--- src/rtl/sensor_packet_tx.sv ---
// Sensor link transmitter: snapshots sensor, fault and actuator state and sends it
// as an 8-byte packet {AA, temp, hum, light, soil, fault, act, csum} over UART 8N1.
module sensor_packet_tx #(
  parameter int unsigned CLKS_PER_BIT = 32'd868,
  parameter int unsigned AUTO_PERIOD  = 32'd0
) (
  input  logic       clk,
  input  logic       rst,
  input  logic [1:0] sensor_temp,
  input  logic [1:0] sensor_humidity,
  input  logic [1:0] sensor_light,
  input  logic [1:0] sensor_soil,
  input  logic [7:0] fault_flags,
  input  logic [7:0] actuator_status,
  input  logic       send_req,
  output logic       uart_tx,
  output logic       busy,
  output logic       pkt_done,
  output logic [7:0] pkt_count
);

  localparam int unsigned CNT_W = (CLKS_PER_BIT > 32'd1) ? $clog2(CLKS_PER_BIT) : 32'd1;
  localparam int unsigned AP    = (AUTO_PERIOD > 32'd0) ? AUTO_PERIOD : 32'd1;
  localparam int unsigned TMR_W = (AP > 32'd1) ? $clog2(AP) : 32'd1;
  localparam logic [CNT_W-1:0] CNT_LAST = CNT_W'(CLKS_PER_BIT - 32'd1);
  localparam logic [TMR_W-1:0] TMR_LAST = TMR_W'(AP - 32'd1);
  localparam logic             AUTO_EN  = (AUTO_PERIOD != 32'd0);

  typedef enum logic [1:0] {
    IDLE  = 2'd0,
    START = 2'd1,
    DATA  = 2'd2,
    STOP  = 2'd3
  } state_t;

  function automatic logic [7:0] calc_csum(input logic [1:0] t, input logic [1:0] h,
                                           input logic [1:0] l, input logic [1:0] s,
                                           input logic [7:0] f, input logic [7:0] a);
    calc_csum = {6'd0, t} + {6'd0, h} + {6'd0, l} + {6'd0, s} + f + a;
  endfunction

  state_t           state_r, state_nxt_s;
  logic [CNT_W-1:0] cnt_r, cnt_nxt_s;
  logic [2:0]       bit_idx_r, bit_idx_nxt_s;
  logic [2:0]       byte_idx_r, byte_idx_nxt_s;
  logic             pending_r, pending_nxt_s;
  logic [TMR_W-1:0] timer_r;
  logic [1:0]       temp_r, hum_r, light_r, soil_r;
  logic [7:0]       fault_r, act_r, csum_r;
  logic             uart_tx_r, busy_r, pkt_done_r;
  logic [7:0]       pkt_count_r;
  logic             trig_s, bit_end_s, load_s, done_s, tx_bit_s;
  logic [7:0]       cur_byte_s;

  assign trig_s    = send_req | (AUTO_EN & (timer_r == TMR_LAST));
  assign bit_end_s = (cnt_r == CNT_LAST);

  // Free-running period timer for automatic sends
  always_ff @(posedge clk) begin
    if (rst) begin
      timer_r <= '0;
    end else if (timer_r == TMR_LAST) begin
      timer_r <= '0;
    end else begin
      timer_r <= timer_r + TMR_W'(1);
    end
  end

  // Next-state logic; a trigger while busy is remembered one deep
  always_comb begin
    state_nxt_s    = state_r;
    cnt_nxt_s      = cnt_r;
    bit_idx_nxt_s  = bit_idx_r;
    byte_idx_nxt_s = byte_idx_r;
    pending_nxt_s  = pending_r;
    load_s         = 1'b0;
    done_s         = 1'b0;
    if (state_r != IDLE && trig_s) begin
      pending_nxt_s = 1'b1;
    end else begin
      pending_nxt_s = pending_r;
    end
    case (state_r)
      IDLE: begin
        if (trig_s || pending_r) begin
          state_nxt_s    = START;
          cnt_nxt_s      = '0;
          bit_idx_nxt_s  = 3'd0;
          byte_idx_nxt_s = 3'd0;
          load_s         = 1'b1;
          pending_nxt_s  = 1'b0;
        end else begin
          state_nxt_s = IDLE;
        end
      end
      START: begin
        if (bit_end_s) begin
          cnt_nxt_s     = '0;
          bit_idx_nxt_s = 3'd0;
          state_nxt_s   = DATA;
        end else begin
          cnt_nxt_s = cnt_r + CNT_W'(1);
        end
      end
      DATA: begin
        if (bit_end_s) begin
          cnt_nxt_s = '0;
          if (bit_idx_r == 3'd7) begin
            state_nxt_s = STOP;
          end else begin
            bit_idx_nxt_s = bit_idx_r + 3'd1;
          end
        end else begin
          cnt_nxt_s = cnt_r + CNT_W'(1);
        end
      end
      STOP: begin
        if (bit_end_s) begin
          cnt_nxt_s = '0;
          if (byte_idx_r != 3'd7) begin
            byte_idx_nxt_s = byte_idx_r + 3'd1;
            state_nxt_s    = START;
          end else begin
            done_s = 1'b1;
            // Back-to-back restart keeps busy high with a fresh snapshot
            if (pending_r || trig_s) begin
              state_nxt_s    = START;
              byte_idx_nxt_s = 3'd0;
              load_s         = 1'b1;
              pending_nxt_s  = 1'b0;
            end else begin
              state_nxt_s = IDLE;
            end
          end
        end else begin
          cnt_nxt_s = cnt_r + CNT_W'(1);
        end
      end
      default: begin
        state_nxt_s = IDLE;
      end
    endcase
  end

  // FSM and bit/byte counters
  always_ff @(posedge clk) begin
    if (rst) begin
      state_r    <= IDLE;
      cnt_r      <= '0;
      bit_idx_r  <= 3'd0;
      byte_idx_r <= 3'd0;
      pending_r  <= 1'b0;
    end else begin
      state_r    <= state_nxt_s;
      cnt_r      <= cnt_nxt_s;
      bit_idx_r  <= bit_idx_nxt_s;
      byte_idx_r <= byte_idx_nxt_s;
      pending_r  <= pending_nxt_s;
    end
  end

  // Input snapshot taken at the accept edge
  always_ff @(posedge clk) begin
    if (rst) begin
      temp_r  <= 2'd0;
      hum_r   <= 2'd0;
      light_r <= 2'd0;
      soil_r  <= 2'd0;
      fault_r <= 8'd0;
      act_r   <= 8'd0;
      csum_r  <= 8'd0;
    end else if (load_s) begin
      temp_r  <= sensor_temp;
      hum_r   <= sensor_humidity;
      light_r <= sensor_light;
      soil_r  <= sensor_soil;
      fault_r <= fault_flags;
      act_r   <= actuator_status;
      csum_r  <= calc_csum(sensor_temp, sensor_humidity, sensor_light, sensor_soil,
                           fault_flags, actuator_status);
    end else begin
      csum_r <= csum_r;
    end
  end

  // Current byte and serial line level
  always_comb begin
    cur_byte_s = 8'hAA;
    tx_bit_s   = 1'b1;
    case (byte_idx_r)
      3'd0:    cur_byte_s = 8'hAA;
      3'd1:    cur_byte_s = {6'd0, temp_r};
      3'd2:    cur_byte_s = {6'd0, hum_r};
      3'd3:    cur_byte_s = {6'd0, light_r};
      3'd4:    cur_byte_s = {6'd0, soil_r};
      3'd5:    cur_byte_s = fault_r;
      3'd6:    cur_byte_s = act_r;
      3'd7:    cur_byte_s = csum_r;
      default: cur_byte_s = 8'hAA;
    endcase
    case (state_r)
      IDLE:    tx_bit_s = 1'b1;
      START:   tx_bit_s = 1'b0;
      DATA:    tx_bit_s = cur_byte_s[bit_idx_r];
      STOP:    tx_bit_s = 1'b1;
      default: tx_bit_s = 1'b1;
    endcase
  end

  // Registered outputs
  always_ff @(posedge clk) begin
    if (rst) begin
      uart_tx_r   <= 1'b1;
      busy_r      <= 1'b0;
      pkt_done_r  <= 1'b0;
      pkt_count_r <= 8'd0;
    end else begin
      uart_tx_r  <= tx_bit_s;
      busy_r     <= (state_r != IDLE);
      pkt_done_r <= done_s;
      if (done_s) begin
        pkt_count_r <= pkt_count_r + 8'd1;
      end else begin
        pkt_count_r <= pkt_count_r;
      end
    end
  end

  assign uart_tx   = uart_tx_r;
  assign busy      = busy_r;
  assign pkt_done  = pkt_done_r;
  assign pkt_count = pkt_count_r;

endmodule

--- config.mk ---
export PLATFORM = ihp-sg13g2
export DESIGN_NAME = sensor_packet_tx
export DESIGN_NICKNAME = d
export VERILOG_FILES = /design/src/rtl/sensor_packet_tx.sv
export SDC_FILE = /design/constraint.sdc
export NUM_CORES = 1
export LEC_CHECK = 0
export ABC_AREA = 1
export ABC_CLOCK_PERIOD_IN_PS = 3300
export BUFFER_PORTS_ARGS = -buffer_cell sg13g2_buf_4
export CAP_MARGIN = 20
export CELL_PAD_IN_SITES_DETAIL_PLACEMENT = 0
export CELL_PAD_IN_SITES_GLOBAL_PLACEMENT = 1
export CORE_AREA = 20 20 164 167
export DETAILED_ROUTE_END_ITERATION = 8
export DIE_AREA = 0 0 184 187
export PLACE_DENSITY = 0.64
export SLEW_MARGIN = 20
export SYNTH_ARGS = -nofsm -noshare
export SYNTH_HDL_FRONTEND = slang
export SYNTH_SLANG_ARGS = --single-unit
--- constraint.sdc ---
create_clock -name clk -period 3.3 [get_ports clk]
set_input_delay 0.66 -clock clk [delete_from_list [all_inputs] [get_ports clk]]
set_output_delay 0.66 -clock clk [all_outputs]
set_load 0.05 [all_outputs]
# [Word-level counts from Yosys, hierarchy flattened]
# Index checks and enable logic that the tools add are counted.
[totals] input_bits=27 ff_bits=62 out_inout_bits=11 elab_cells=92
[op_classes] n_reduce_logical=12 mux=35 n_addsub=9 eq_ne=19 n_lt_le_gt_ge=1
[ops] op="8-bit one-hot mux with 8 select lines" count=1
[ops] op="3-bit two-way mux" count=7
[ops] op="10-bit two-way mux" count=2
[ops] op="10-bit one-hot mux with 2 select lines" count=1
[ops] op="3-bit == test, second input constant" count=5
[ops] op="1-bit two-way mux" count=13
[ops] op="2-bit inequality test, second input constant" count=6
[ops] op="10-bit by 1-bit adder with 10-bit output, second input constant" count=1
[ops] op="10-bit == test, second input constant" count=1
[ops] op="3-bit one-hot mux with 3 select lines" count=1
[ops] op="5-bit by 8-bit adder with 8-bit output" count=1
[ops] op="8-bit by 1-bit adder with 8-bit output, second input constant" count=1
[ops] op="8-bit adder" count=1
[ops] op="2-bit two-way mux" count=4
[ops] op="2-bit one-hot mux with 4 select lines" count=1
[ops] op="3-bit by 1-bit adder with 3-bit output, second input constant" count=2
[ops] op="3-bit by 2-bit == test with 1-bit output, second input constant" count=2
[ops] op="3-bit one-hot mux with 2 select lines" count=1
[ops] op="4-bit by 2-bit adder with 5-bit output" count=1
[ops] op="5-bit AND reduction" count=1
[ops] op="3-bit by 2-bit adder with 4-bit output" count=1
[ops] op="2-bit == test, second input constant" count=2
[ops] op="3-bit by 4-bit < comparator with 1-bit output, second input constant" count=1
[ops] op="1-bit one-hot mux with 2 select lines" count=2
[ops] op="16 further kinds" count=17

# [Depth between registers and ports, before layout]
# Gate-level depths: netlist of run 1.
[logic_depth] word_depth=7 mapped_depth=23 ltp_nobuf=23

# [Worst setup path after synthesis of run 1]
# Ideal clock, no wire load.
[synth_timing] path_kind="in2reg" startpoint="in sensor_temp[0]" endpoint="reg csum_r[7]" n_path_buf=0 t_required_ns=3.182 setup_ns=0.118 stages=20 slack_ns=1.304 arrival_ns=1.878 cell_sequence="inv_1 nand2_2 a21oi_1 inv_1 nand2_2 nand2_1 nand2_2 nand3_1 nand3_1 nand2_2 nand2_2 a21oi_2 nand2_2 nand3_1 nand2_2 nand4_1 nand2_2 nand2b_2 nor2b_2 nor2b_2"
[synth_between] elab_chain_len=5
[synth_rtl] element="from (decl)" line="9" source="input logic [1:0] sensor_temp,"
[synth_rtl] element="2-bit by 2-bit adder with 3-bit output" line="39" source="calc_csum = {6'd0, t} + {6'd0, h} + {6'd0, l} + {6'd0, s} + f + a;"
[synth_rtl] element="3-bit by 2-bit adder with 4-bit output" line="39"
[synth_rtl] element="4-bit by 2-bit adder with 5-bit output" line="39"
[synth_rtl] element="5-bit by 8-bit adder with 8-bit output" line="39"
[synth_rtl] element="8-bit adder" line="39"
[synth_rtl] element="to (signal assigned)" line="179" source="csum_r <= calc_csum(sensor_temp, sensor_humidity, sensor_light, sensor_soil,"
[synth_rtl] element="to (signal assigned)" line="182" source="csum_r <= csum_r;"
[synth_rtl] element="to (decl)" line="49" source="logic [7:0] fault_r, act_r, csum_r;"
# No other way between the ends.
# A chain may end at the register's enable or synchronous reset.

# [Final worst setup path of run 1]
[layout_timing] startpoint="reg cnt_r[0]" endpoint="reg hum_r[1]"
[layout_between] elab_chain_len=3
[layout_rtl] element="from (decl)" line="43" source="logic [CNT_W-1:0] cnt_r, cnt_nxt_s;"
[layout_rtl] element="from (signal assigned)" line="155" source="cnt_r <= cnt_nxt_s;"
[layout_rtl] element="10-bit == test" line="56" source="assign bit_end_s = (cnt_r == CNT_LAST);"
[layout_rtl] element="1-bit two-way mux" line="118" source="if (bit_end_s) begin"
[layout_rtl] element="1-bit one-hot mux with 2 select lines" line="83" source="case (state_r)"
[layout_rtl] element="to (signal assigned)" line="174" source="hum_r <= sensor_humidity;"
[layout_rtl] element="to (decl)" line="48" source="logic [1:0] temp_r, hum_r, light_r, soil_r;"
# No other way between the ends.

==> results.toml, run 1 <==
[timing]
skew_ps = 6.362
finalWorstSetupSlack_ps = 1209
max_freq_ghz = 0.4783
finalMaxSlewViolations = 0
final_hold_viol_count = 0
min_period_ps = 2091
worst_slew_pin_slew_ps = 594.4
tns_ps = 0
drv_fanout = 1
finalSetupViolCount = 0
rsz0062_at_grt = "no"
slew_headroom_pct = 76.29
fin_crit_sh_pct = 63.36

[drt]
first_pass_iters = 4
wl_metal3_mm = 5.636
wirelength_mm = 12.15
via_per_inst = 5.327
vias = 3340
drtIter0Drc = 104
ant_nets = 0
drt-metal2-wl_mm = 6.400
drc_errors = 0
post_drt_wl_per_cell_um = 19.38
metal4_length_um = 116

[final_layout]
mostFrequentLayoutCells = "inv_1, dfrbpq_1, tiehi"
final_nets = 654
layout-drive-gt1-share_pct = 15.95
final_common_cell = "inv_1"
diodes = 0
areaGrowthSynthToFinish_pct = 25.03

[critical_path]
worst_setup_path_start_kind = "flop"
reg2reg_from = "cnt_r[0]$_SDFFE_PP0P_"
cp-startpoint = "cnt_r[0]$_SDFFE_PP0P_"
cp_max_fo = 8
crit_path_end_kind = "flop"
path_delay_family = "simple AND/OR/NAND/NOR gates"
crit_path_cell_trace = "nand2_1 -> nor2_1 -> nand2_1 -> nor2_2 -> inv_2 -> nor2_2 -> inv_1 -> nand2_1 -> nand2_1 -> inv_2 -> buf_1 -> buf_1 -> buf_1 -> o21ai_1 -> a21oi_1"
crit_slowest_cell = "nand2_1"
cpMostUsedCell = "nand2_1"
arrival_ps = 2260
r2r_slack_ps = 1210
crit_required_ps = 3470
critical_path_class = "flop to flop"
critPathBufInv = 6
max_stage_delay_ps = 260

[floorplanning]
tap_cells = 0
initial_core_util_pct = 33.40
die_h_um = 187
dieArea_um2 = 34410
die-width_um = 184
num_io_pins = 38
coreArea_um2 = 20620
rows = 38

[clock_network]
cts_num_sinks = 62
cts_hold_buf = 0
postCtsSetupBuffers = 0
cts-root-buf = "buf_8"
clock_latency_ps = 300
clk_pin_slew_ps = 30
cts_buffers = 17
cts_tree = "done"
htreeDepth = 4
ctsResizeCount = 0
clockBufferDepth = 2

[power]
combPwrFrac_pct = 19.5
switching_share_pct = 24.41
p_seq_share_pct = 46.0
pwr-share-clk_pct = 34.5
switchingPower_uw = 705.8
internal-power_uw = 2185
ir_drop_mv = 2.692
p_leak_uw = 0.7952
power.density_nw_per_um2 = 335.8

[yosys]
ys_warn_count = 1
ys_ff_latch = 62
seq_area_frac_synth_pct = 44.11
synth_cell_type_count = 30
avgSynthCellArea_um2 = 13.55
postSynthCellCount = 508
netlist_area_um2 = 6886

[global_routing]
grt_max_degree = 17
antenna_found_initial = 0
grt_pass1_wl_mm = 20.53
grt_pass1_vias = 3538
grtUsageTotal_pct = 5.248
overflow = 0

[place]
hpwl_mm = 9.991
port_buffers = 37
dp_slack_ps = 1075
place_congestion = 0.4948

[worst_hold_path]
hold_class = "flop to flop"
hp-start = "fault_r[2]$_SDFFE_PP0P_"

[run_status]
violations = "max-fanout violations"
outcome = "finished with violations"

[flow_run]
maxCapViolations = 0
## synthesized netlist by cell type (all sizes together)
master       number  area (um^2)
buf              15        132.5
a21oi            53        491.7
and2              2        19.96
a22oi            14        151.9
nand4             3        32.66
tiehi             1        7.258
dlygate4sd2       1        14.52
inv              87        504.4
nand2            72        577.0
a221oi            7        101.6
nor3             18        163.3
nor2             61        471.7
nor4              2        21.77
nor2b             8        79.83
xnor2            15        217.7
xor2             10        145.2
nand2b            4        52.62
dfrbpq           62         3037
o21ai            52        471.7
nand3            21        190.5
## flip-flops by register name, summed over array words and instances (netlist names), 2 cells and up
register and flops:
byte_idx_r 3, csum_r 8, state_r 2, soil_r 2, hum_r 2, pkt_count 8, act_r 8, bit_idx_r 3
light_r 2, cnt_r 10, temp_r 2, fault_r 8
## final cells by class
class                   count  area [um^2]
tie cells                  62        450.0
repair buffers             55        667.7
flip-flops and latches     62         3037
fillers                  1299        12010
multi-input cells         342         3190
inverters                  87        504.4
clock inverters             2        10.89
clock buffers              17        749.3
## through the flow
| step | instance area [um^2] | std cells | util (%) | hold WS, ps | power (uW) |
|---|---|---|---|---|---|
| finish | 8609 | 627 | 41.76 | 287.7 | 2891 |
| global placement | 7849 | 608 | 38.07 | 282.6 | 1900 |
| detailed placement | 7849 | 608 | 38.07 | 282.0 | 1904 |
| floorplan | 7328 | 569 | - | 265.5 | 1749 |
| CTS | 8609 | 627 | 41.76 | 290.6 | 2916 |
| global route | 8609 | 627 | 41.76 | 305.3 | 3038 |
## power by group through the flow
stage	logic, uW	clock network, uW	registers, uW
2_1_floorplan	422	0	1330
3_3_place_gp	559	0	1340
3_5_place_dp	562	0	1340
4_1_cts	565	1020	1330
5_1_grt	640	1050	1350
6_report	564	997	1330
## worst paths after layout
kind,depth (start not counted),to
worst min register to register,2,fault_r[2]$_SDFFE_PP0P_
worst max register to register,15,hum_r[1]$_SDFFE_PP0P_
worst max-delay path,15,hum_r[1]$_SDFFE_PP0P_
worst min-delay path,2,fault_r[2]$_SDFFE_PP0P_
## logic make-up after synthesis
| kind of cell | count (synthesis) | synth area share, % |
|---|---|---|
| simple gates | 191 | 23.37 |
| compound gates | 126 | 17.67 |
| buf+inv | 103 | 9.461 |
| flops | 62 | 44.11 |
| xor+xnor | 25 | 5.270 |
| other cells | 1 | 0.1054 |
## per-layer routing
layer	up-vias	share of wire (%)	GRT usage, %
Metal3	31	46	8.654
Metal1	1879	-	-
Metal4	0	0.95	0
Metal5	-	0	0
Metal2	1430	53	12.86
## tightest hold or removal path, stage by stage, from the launching register on
cell and delay [ps]:
dfrbpq_1 180, inv_1 30, a21oi_1 50
(Power assumes the default switching activity.)
==> run 2, diff against run 1 <==
==> config.mk (replaced) <==
export PLATFORM = ihp-sg13g2
export DESIGN_NAME = sensor_packet_tx
export DESIGN_NICKNAME = d
export VERILOG_FILES = /design/src/rtl/sensor_packet_tx.sv
export SDC_FILE = /design/constraint.sdc
export NUM_CORES = 1
export LEC_CHECK = 0
export ABC_AREA = 0
export ABC_CLOCK_PERIOD_IN_PS = 2100
export BUFFER_PORTS_ARGS = -buffer_cell sg13g2_buf_4
export CAP_MARGIN = 20
export CELL_PAD_IN_SITES_DETAIL_PLACEMENT = 0
export CELL_PAD_IN_SITES_GLOBAL_PLACEMENT = 1
export CORE_AREA = 20 20 171 174
export DETAILED_ROUTE_END_ITERATION = 8
export DIE_AREA = 0 0 191 194
export PLACE_DENSITY = 0.63
export SLEW_MARGIN = 20
export SYNTH_ARGS = -nofsm -noshare
export SYNTH_HDL_FRONTEND = slang
export SYNTH_SLANG_ARGS = --single-unit
==> constraint.sdc (replaced) <==
create_clock -name clk -period 2.1 [get_ports clk]
set_input_delay 0.42 -clock clk [delete_from_list [all_inputs] [get_ports clk]]
set_output_delay 0.42 -clock clk [all_outputs]
set_load 0.05 [all_outputs]
==> run 2 against run 1 <==
Clock power grew 57%. Synthesized area is 10% higher. First-iteration DRC count up 75%. Final cell count increased by 3.5%. Clock skew rose by 6.6 ps. Critical endpoint is now csum_r[2]$_SDFFE_PP0P_. Sequential share of layout area down 2.4 points. Routed wire length is 15% higher. Total power is 27% higher. Sequential power rose by 28%. Cell area rose by 7.1%. The flow still finishes with violations (max-fanout violations). Die area rose by 7.7%. Sequential cell count unchanged.
==> results.toml, run 2 <==
[worst_hold_path]
hold_depth = 2
hold_class = "flop to flop"
hp-start = "csum_r[4]$_SDFFE_PP0P_"
min_delay_worst_endpoint = "csum_r[4]$_SDFFE_PP0P_"

[power]
internal-power_uw = 2994
combPwrFrac_pct = 11.2
total_power_uw = 3681
p_leak_uw = 0.8898
switchingPower_uw = 686.5
pwr-share-clk_pct = 42.6
p_seq_share_pct = 46.2
ir_drop_mv = 4.729
switching_share_pct = 18.65
power.density_nw_per_um2 = 399.1

[timing]
slew_headroom_pct = 87.91
finalMaxSlewViolations = 0
tns_ps = 0
final_hold_viol_count = 0
worst_slew_pin_slew_ps = 303.0
fin_crit_sh_pct = 84.00
finalSetupViolCount = 0
max_freq_ghz = 0.5669
rsz0062_at_grt = "no"
skew_ps = 12.96
drv_fanout = 1
min_period_ps = 1764

[final_layout]
final_common_cell = "nand2_1"
multiInputGateArea_um2 = 3966
largest_reg_flops = 10
fillers = 1461
final_nets = 676
mostFrequentLayoutCells = "nand2_1, dfrbpq_1, tiehi"
layout-drive-gt1-share_pct = 10.32
seq_area_um2 = 3037
finalInstanceArea_um2 = 9224
areaGrowthSynthToFinish_pct = 21.54
largest-register = "cnt_r"
diodes = 0

[yosys]
netlist_top_cells_count = "nand2_1, dfrbpq_1, nor2_1"
synth_area_leaders = "dfrbpq_1, nand2_1, a21oi_1"
synth.most_common_cell = "nand2_1"
ys_warn_count = 1
seq_area_frac_synth_pct = 40.02
postSynthCellCount = 529
avgSynthCellArea_um2 = 14.35
synth_cell_type_count = 36
netlist_area_um2 = 7590
synth_flop_cell = "dfrbpq_1"
synth_top_area_share_pct = 40.02
netlist.top_cell.by_area = "dfrbpq_1"
ys_ff_latch = 62

[critical_path]
critPathBufInv = 1
worst_setup_path_start_kind = "flop"
r2r-end = "csum_r[2]$_SDFFE_PP0P_"
crit_path_end_kind = "flop"
crit_required_ps = 2260
path_delay_family = "simple AND/OR/NAND/NOR gates"
cpMostUsedCell = "nand4_1"
crit_slowest_cell = "dfrbpq_1"
reg2reg_from = "cnt_r[8]$_SDFFE_PP0P_"
rr_worst_depth = 10
r2r_slack_ps = 340
crit_path_cell_trace = "nand2_1 -> nor3_1 -> nand4_1 -> nor2_2 -> nand4_1 -> a21oi_2 -> buf_2 -> nand2b_1 -> mux2_1 -> a21oi_1"
cp_max_fo = 7
max_stage_delay_ps = 220
critical_path_class = "flop to flop"
arrival_ps = 1920

[drt]
drtIter0Drc = 182
wirelength_mm = 14.00
first_pass_iters = 4
ant_nets = 0
vias = 3680
drc_errors = 0
post_drt_wl_per_cell_um = 21.57
via_per_inst = 5.670

[clock_network]
cts-root-buf = "buf_8"
ctsResizeCount = 0
cts_hold_buf = 0
clockBufferDepth = 2
cts_num_sinks = 62
clock_latency_ps = 300
htreeDepth = 4
postCtsSetupBuffers = 0
cts_buffers = 17
cts_tree = "done"
clk_pin_slew_ps = 30

[run_status]
outcome = "finished with violations"
violations = "max-fanout violations"

[floorplanning]
die-width_um = 191
rows = 40
dieArea_um2 = 37050
die_h_um = 194
coreArea_um2 = 22790
tap_cells = 0
initial_core_util_pct = 33.30
num_io_pins = 38

[flow_run]
maxCapViolations = 0

[global_routing]
grt_pass1_wl_mm = 22.74
overflow = 0
grt_pass1_vias = 3796
grt_max_degree = 17
grtUsageTotal_pct = 5.337
antenna_found_initial = 0

[place]
port_buffers = 37
placed_area_um2 = 8464
hpwl_mm = 11.21
place_congestion = 0.5160
==> run 2: layout make-up <==
| type | instances | share of cell area (%) |
|---|---|---|
| Multi-Input combinational cell | 404 | 43.00 |
| Sequential cell | 62 | 32.93 |
| Timing Repair Buffer | 82 | 9.776 |
| Clock buffer | 17 | 8.124 |
| Tie cell | 62 | 4.878 |
| Inverter | 20 | 1.180 |
| Clock inverter | 2 | 0.1180 |
==> run 2: power groups by stage <==
| stage | clock network [uW] | logic [uW] | registers (uW) |
|---|---|---|---|
| 2_1_floorplan | 0 | 318 | 1710 |
| 3_3_place_gp | 0 | 409 | 1720 |
| 3_5_place_dp | 0 | 411 | 1720 |
| 4_1_cts | 1600 | 413 | 1700 |
| 5_1_grt | 1650 | 464 | 1710 |
| 6_report | 1570 | 411 | 1700 |
==> run 2: cell families (layout without fill, tap and decap cells) <==
kind of cell | after synthesis | count (layout) | synth area share, %
DFF | 62 | 62 | 40.02
muxes | 14 | 14 | 3.610
and+or+nand+nor | 235 | 235 | 26.16
other | 1 | 62 | 0.09563
AOI/OAI and AO/OA | 118 | 118 | 15.41
buffers and inverters | 62 | 121 | 7.627
xor gates and xnor gates | 37 | 37 | 7.077
==> run 2: worst register-to-register path, stage delays in order (launching register included) <==
cell and delay (ps):
dfrbpq_1 220, nand2_1 70, nor3_1 160, nand4_1 200, nor2_2 90, nand4_1 220
a21oi_2 210, buf_2 190, nand2b_1 70, mux2_1 120, a21oi_1 70
==> run 2: how the worst max path moves through the flow <==
| stage | cells past startpoint | slack [ps] | to | from |
|---|---|---|---|---|
| 2_1_floorplan | 11 | 250 | csum_r[6]$_SDFFE_PP0P_ | sensor_temp[0] |
| 3_3_place_gp | 11 | 120 | csum_r[6]$_SDFFE_PP0P_ | sensor_humidity[0] |
| 3_5_place_dp | 11 | 80 | csum_r[6]$_SDFFE_PP0P_ | sensor_humidity[0] |
| 4_1_cts | 10 | 300 | csum_r[2]$_SDFFE_PP0P_ | cnt_r[8]$_SDFFE_PP0P_ |
| 5_1_grt | 10 | 70 | hum_r[0]$_SDFFE_PP0P_ | cnt_r[8]$_SDFFE_PP0P_ |
| 6_report | 10 | 340 | csum_r[2]$_SDFFE_PP0P_ | cnt_r[8]$_SDFFE_PP0P_ |
==> run 2: stage by stage <==
stage	utilization, %	instances	setup WS (ps)	hold WS (ps)
finish	40.48	649	335.9	299.0
global route	40.48	649	67.20	275.3
CTS	40.48	649	296.5	292.5
detailed placement	37.14	630	81.63	293.9
global placement	37.14	630	123.9	287.6
floorplan	-	590	249.0	273.2
==> run 2: layer usage <==
layer | track usage [%] | routed length, um
Metal5 | 0 | 0
Metal4 | 0 | 51
Metal3 | 8.391 | 6146
Metal2 | 13.61 | 7804
==> run 3, diff against run 2 <==
--- a/config.mk
+++ b/config.mk
@@ -6,7 +6,7 @@
 export NUM_CORES = 1
 export LEC_CHECK = 0
 export ABC_AREA = 0
-export ABC_CLOCK_PERIOD_IN_PS = 2100
+export ABC_CLOCK_PERIOD_IN_PS = 1700
 export BUFFER_PORTS_ARGS = -buffer_cell sg13g2_buf_4
 export CAP_MARGIN = 20
 export CELL_PAD_IN_SITES_DETAIL_PLACEMENT = 0
==> constraint.sdc (replaced) <==
create_clock -name clk -period 1.7 [get_ports clk]
set_input_delay 0.34 -clock clk [delete_from_list [all_inputs] [get_ports clk]]
set_output_delay 0.34 -clock clk [all_outputs]
set_load 0.05 [all_outputs]
==> run 3 against run 2 <==
The flow still finishes with violations (max-fanout violations). Cell area up 3.6%. Die area is the same. Sequential power grew 24%. First-iteration DRC count is 18% lower. Clock power increased by 23%. Sequential share of layout area fell by 1.1 points. Largest power group unchanged.
==> results.toml, run 3 (synthesis gave the netlist of run 2 again) <==
[run_status]
outcome = "finished with violations"
violations = "max-fanout violations"

[final_layout]
largest_reg_flops = 10
layout-drive-gt1-share_pct = 11.59
final_nets = 717
largest-register = "cnt_r"
diodes = 0
finalInstanceArea_um2 = 9555
areaGrowthSynthToFinish_pct = 25.89
mostFrequentLayoutCells = "nand2_1, buf_1, tiehi"
final_common_cell = "nand2_1"
utilization_pct = 41.93

[critical_path]
critical_path_class = "input pin to flop"
rr_worst_depth = 10
crit_path_end_kind = "flop"
crit_required_ps = 1860
arrival_ps = 1740
r2r_slack_ps = 120
reg2reg_from = "cnt_r[0]$_SDFFE_PP0P_"
r2r-end = "csum_r[5]$_SDFFE_PP0P_"
cp-startpoint = "sensor_humidity[0]"
crit_end = "csum_r[6]$_SDFFE_PP0P_"
cp_max_fo = 5
worst_setup_path_start_kind = "input pin"

[power]
total_power_uw = 4585
switchingPower_uw = 856.8
p_leak_uw = 0.8687
p_seq_share_pct = 45.8
switching_share_pct = 18.69
combPwrFrac_pct = 12.0
power.density_nw_per_um2 = 479.9
ir_drop_mv = 10.37
internal-power_uw = 3727
pwr-share-clk_pct = 42.2

[flow_run]
maxCapViolations = 0

[timing]
worst_slew_pin_slew_ps = 287.1
final_hold_viol_count = 0
slew_headroom_pct = 88.55
fin_crit_sh_pct = 93.01
finalMaxSlewViolations = 0
finalWorstSetupSlack_ps = 118.9
finalSetupViolCount = 0
max_freq_ghz = 0.6325
skew_ps = 5.935
drv_fanout = 1
min_period_ps = 1581

[floorplanning]
rows = 40
tap_cells = 0
die_h_um = 194
initial_core_util_pct = 33.30
die-width_um = 191
coreArea_um2 = 22790
dieArea_um2 = 37050
num_io_pins = 38

[worst_hold_path]
hold_class = "input pin to flop"

[drt]
drc_errors = 0
drtIter0Drc = 150
first_pass_iters = 4
wirelength_mm = 14.03
ant_nets = 0
post_drt_wl_per_cell_um = 20.33
vias = 3762
via_per_inst = 5.452

[global_routing]
grt_max_degree = 17
antenna_found_initial = 0
grtUsageTotal_pct = 5.380
grt_pass1_vias = 3900
overflow = 0
grt_pass1_wl_mm = 22.98

[clock_network]
cts_hold_buf = 0
clock_latency_ps = 290
clockBufferDepth = 2
cts_buffers = 17
cts-root-buf = "buf_8"
htreeDepth = 4
cts_num_sinks = 62
clk_pin_slew_ps = 30
cts_tree = "done"

[place]
dp_slack_ps = -171.5
place_congestion = 0.5121
hpwl_mm = 11.39
placed_area_um2 = 8760
port_buffers = 37
-- run 3: per-layer routing --
layer	wire [um]	part of all wire, %	up-vias	track usage (%)
Metal4	257	1.8	0	0.08685
Metal1	-	-	2108	-
Metal3	5932	42	58	8.167
Metal5	0	0	-	0
Metal2	7841	56	1596	14.02
-- run 3: worst min path at each step --
stage,to,depth (start not counted),from
floorplan,csum_r[4]$_SDFFE_PP0P_,2,csum_r[4]$_SDFFE_PP0P_
global placement,csum_r[2]$_SDFFE_PP0P_,2,csum_r[2]$_SDFFE_PP0P_
finish,csum_r[4]$_SDFFE_PP0P_,2,rst
CTS,csum_r[4]$_SDFFE_PP0P_,2,rst
global route,csum_r[4]$_SDFFE_PP0P_,2,rst
detailed placement,csum_r[2]$_SDFFE_PP0P_,2,csum_r[2]$_SDFFE_PP0P_
-- run 3: repair_timing --
item,4_1_cts,5_1_grt
setup buffers,0,2
endpoints found under the setup margin,0,32
gates resized for setup,0,4
-- run 3: layout make-up --
| cell class | instances | area [um^2] |
|---|---|---|
| Fill cell | 1468 | 13230 |
| Multi-Input combinational cell | 404 | 3977 |
| Sequential cell | 62 | 3039 |
| Timing Repair Buffer | 123 | 1219 |
| Clock buffer | 17 | 749.3 |
| Tie cell | 62 | 450.0 |
| Inverter | 20 | 108.9 |
| Clock inverter | 2 | 10.89 |
-- run 3: per-stage QoR --
stage	hold slack (ps)	TNS (ps)	cells
floorplan	273.2	-38.85	590
global placement	287.1	-407.0	669
detailed placement	290.4	-691.5	669
CTS	200.2	0	688
global route	202.2	-24.44	690
finish	204.9	0	690
-- run 3: power by group through the flow --
stage / Combinational [uW] / Clock (uW) / Sequential, uW
2_1_floorplan: 393 / 0 / 2110
3_3_place_gp: 536 / 0 / 2120
3_5_place_dp: 545 / 0 / 2120
4_1_cts: 547 / 1970 / 2100
5_1_grt: 618 / 2040 / 2110
6_report: 548 / 1930 / 2100
-- run 3: critical path: stages --
cell and delay [ps]:
buf_4 70, xnor2_1 140, xnor2_1 170, buf_1 150, nor3_1 60, a221oi_1 180
nand2b_1 140, nand4_1 70, buf_2 100, a21o_1 140, nor4_2 50, nor4_2 130
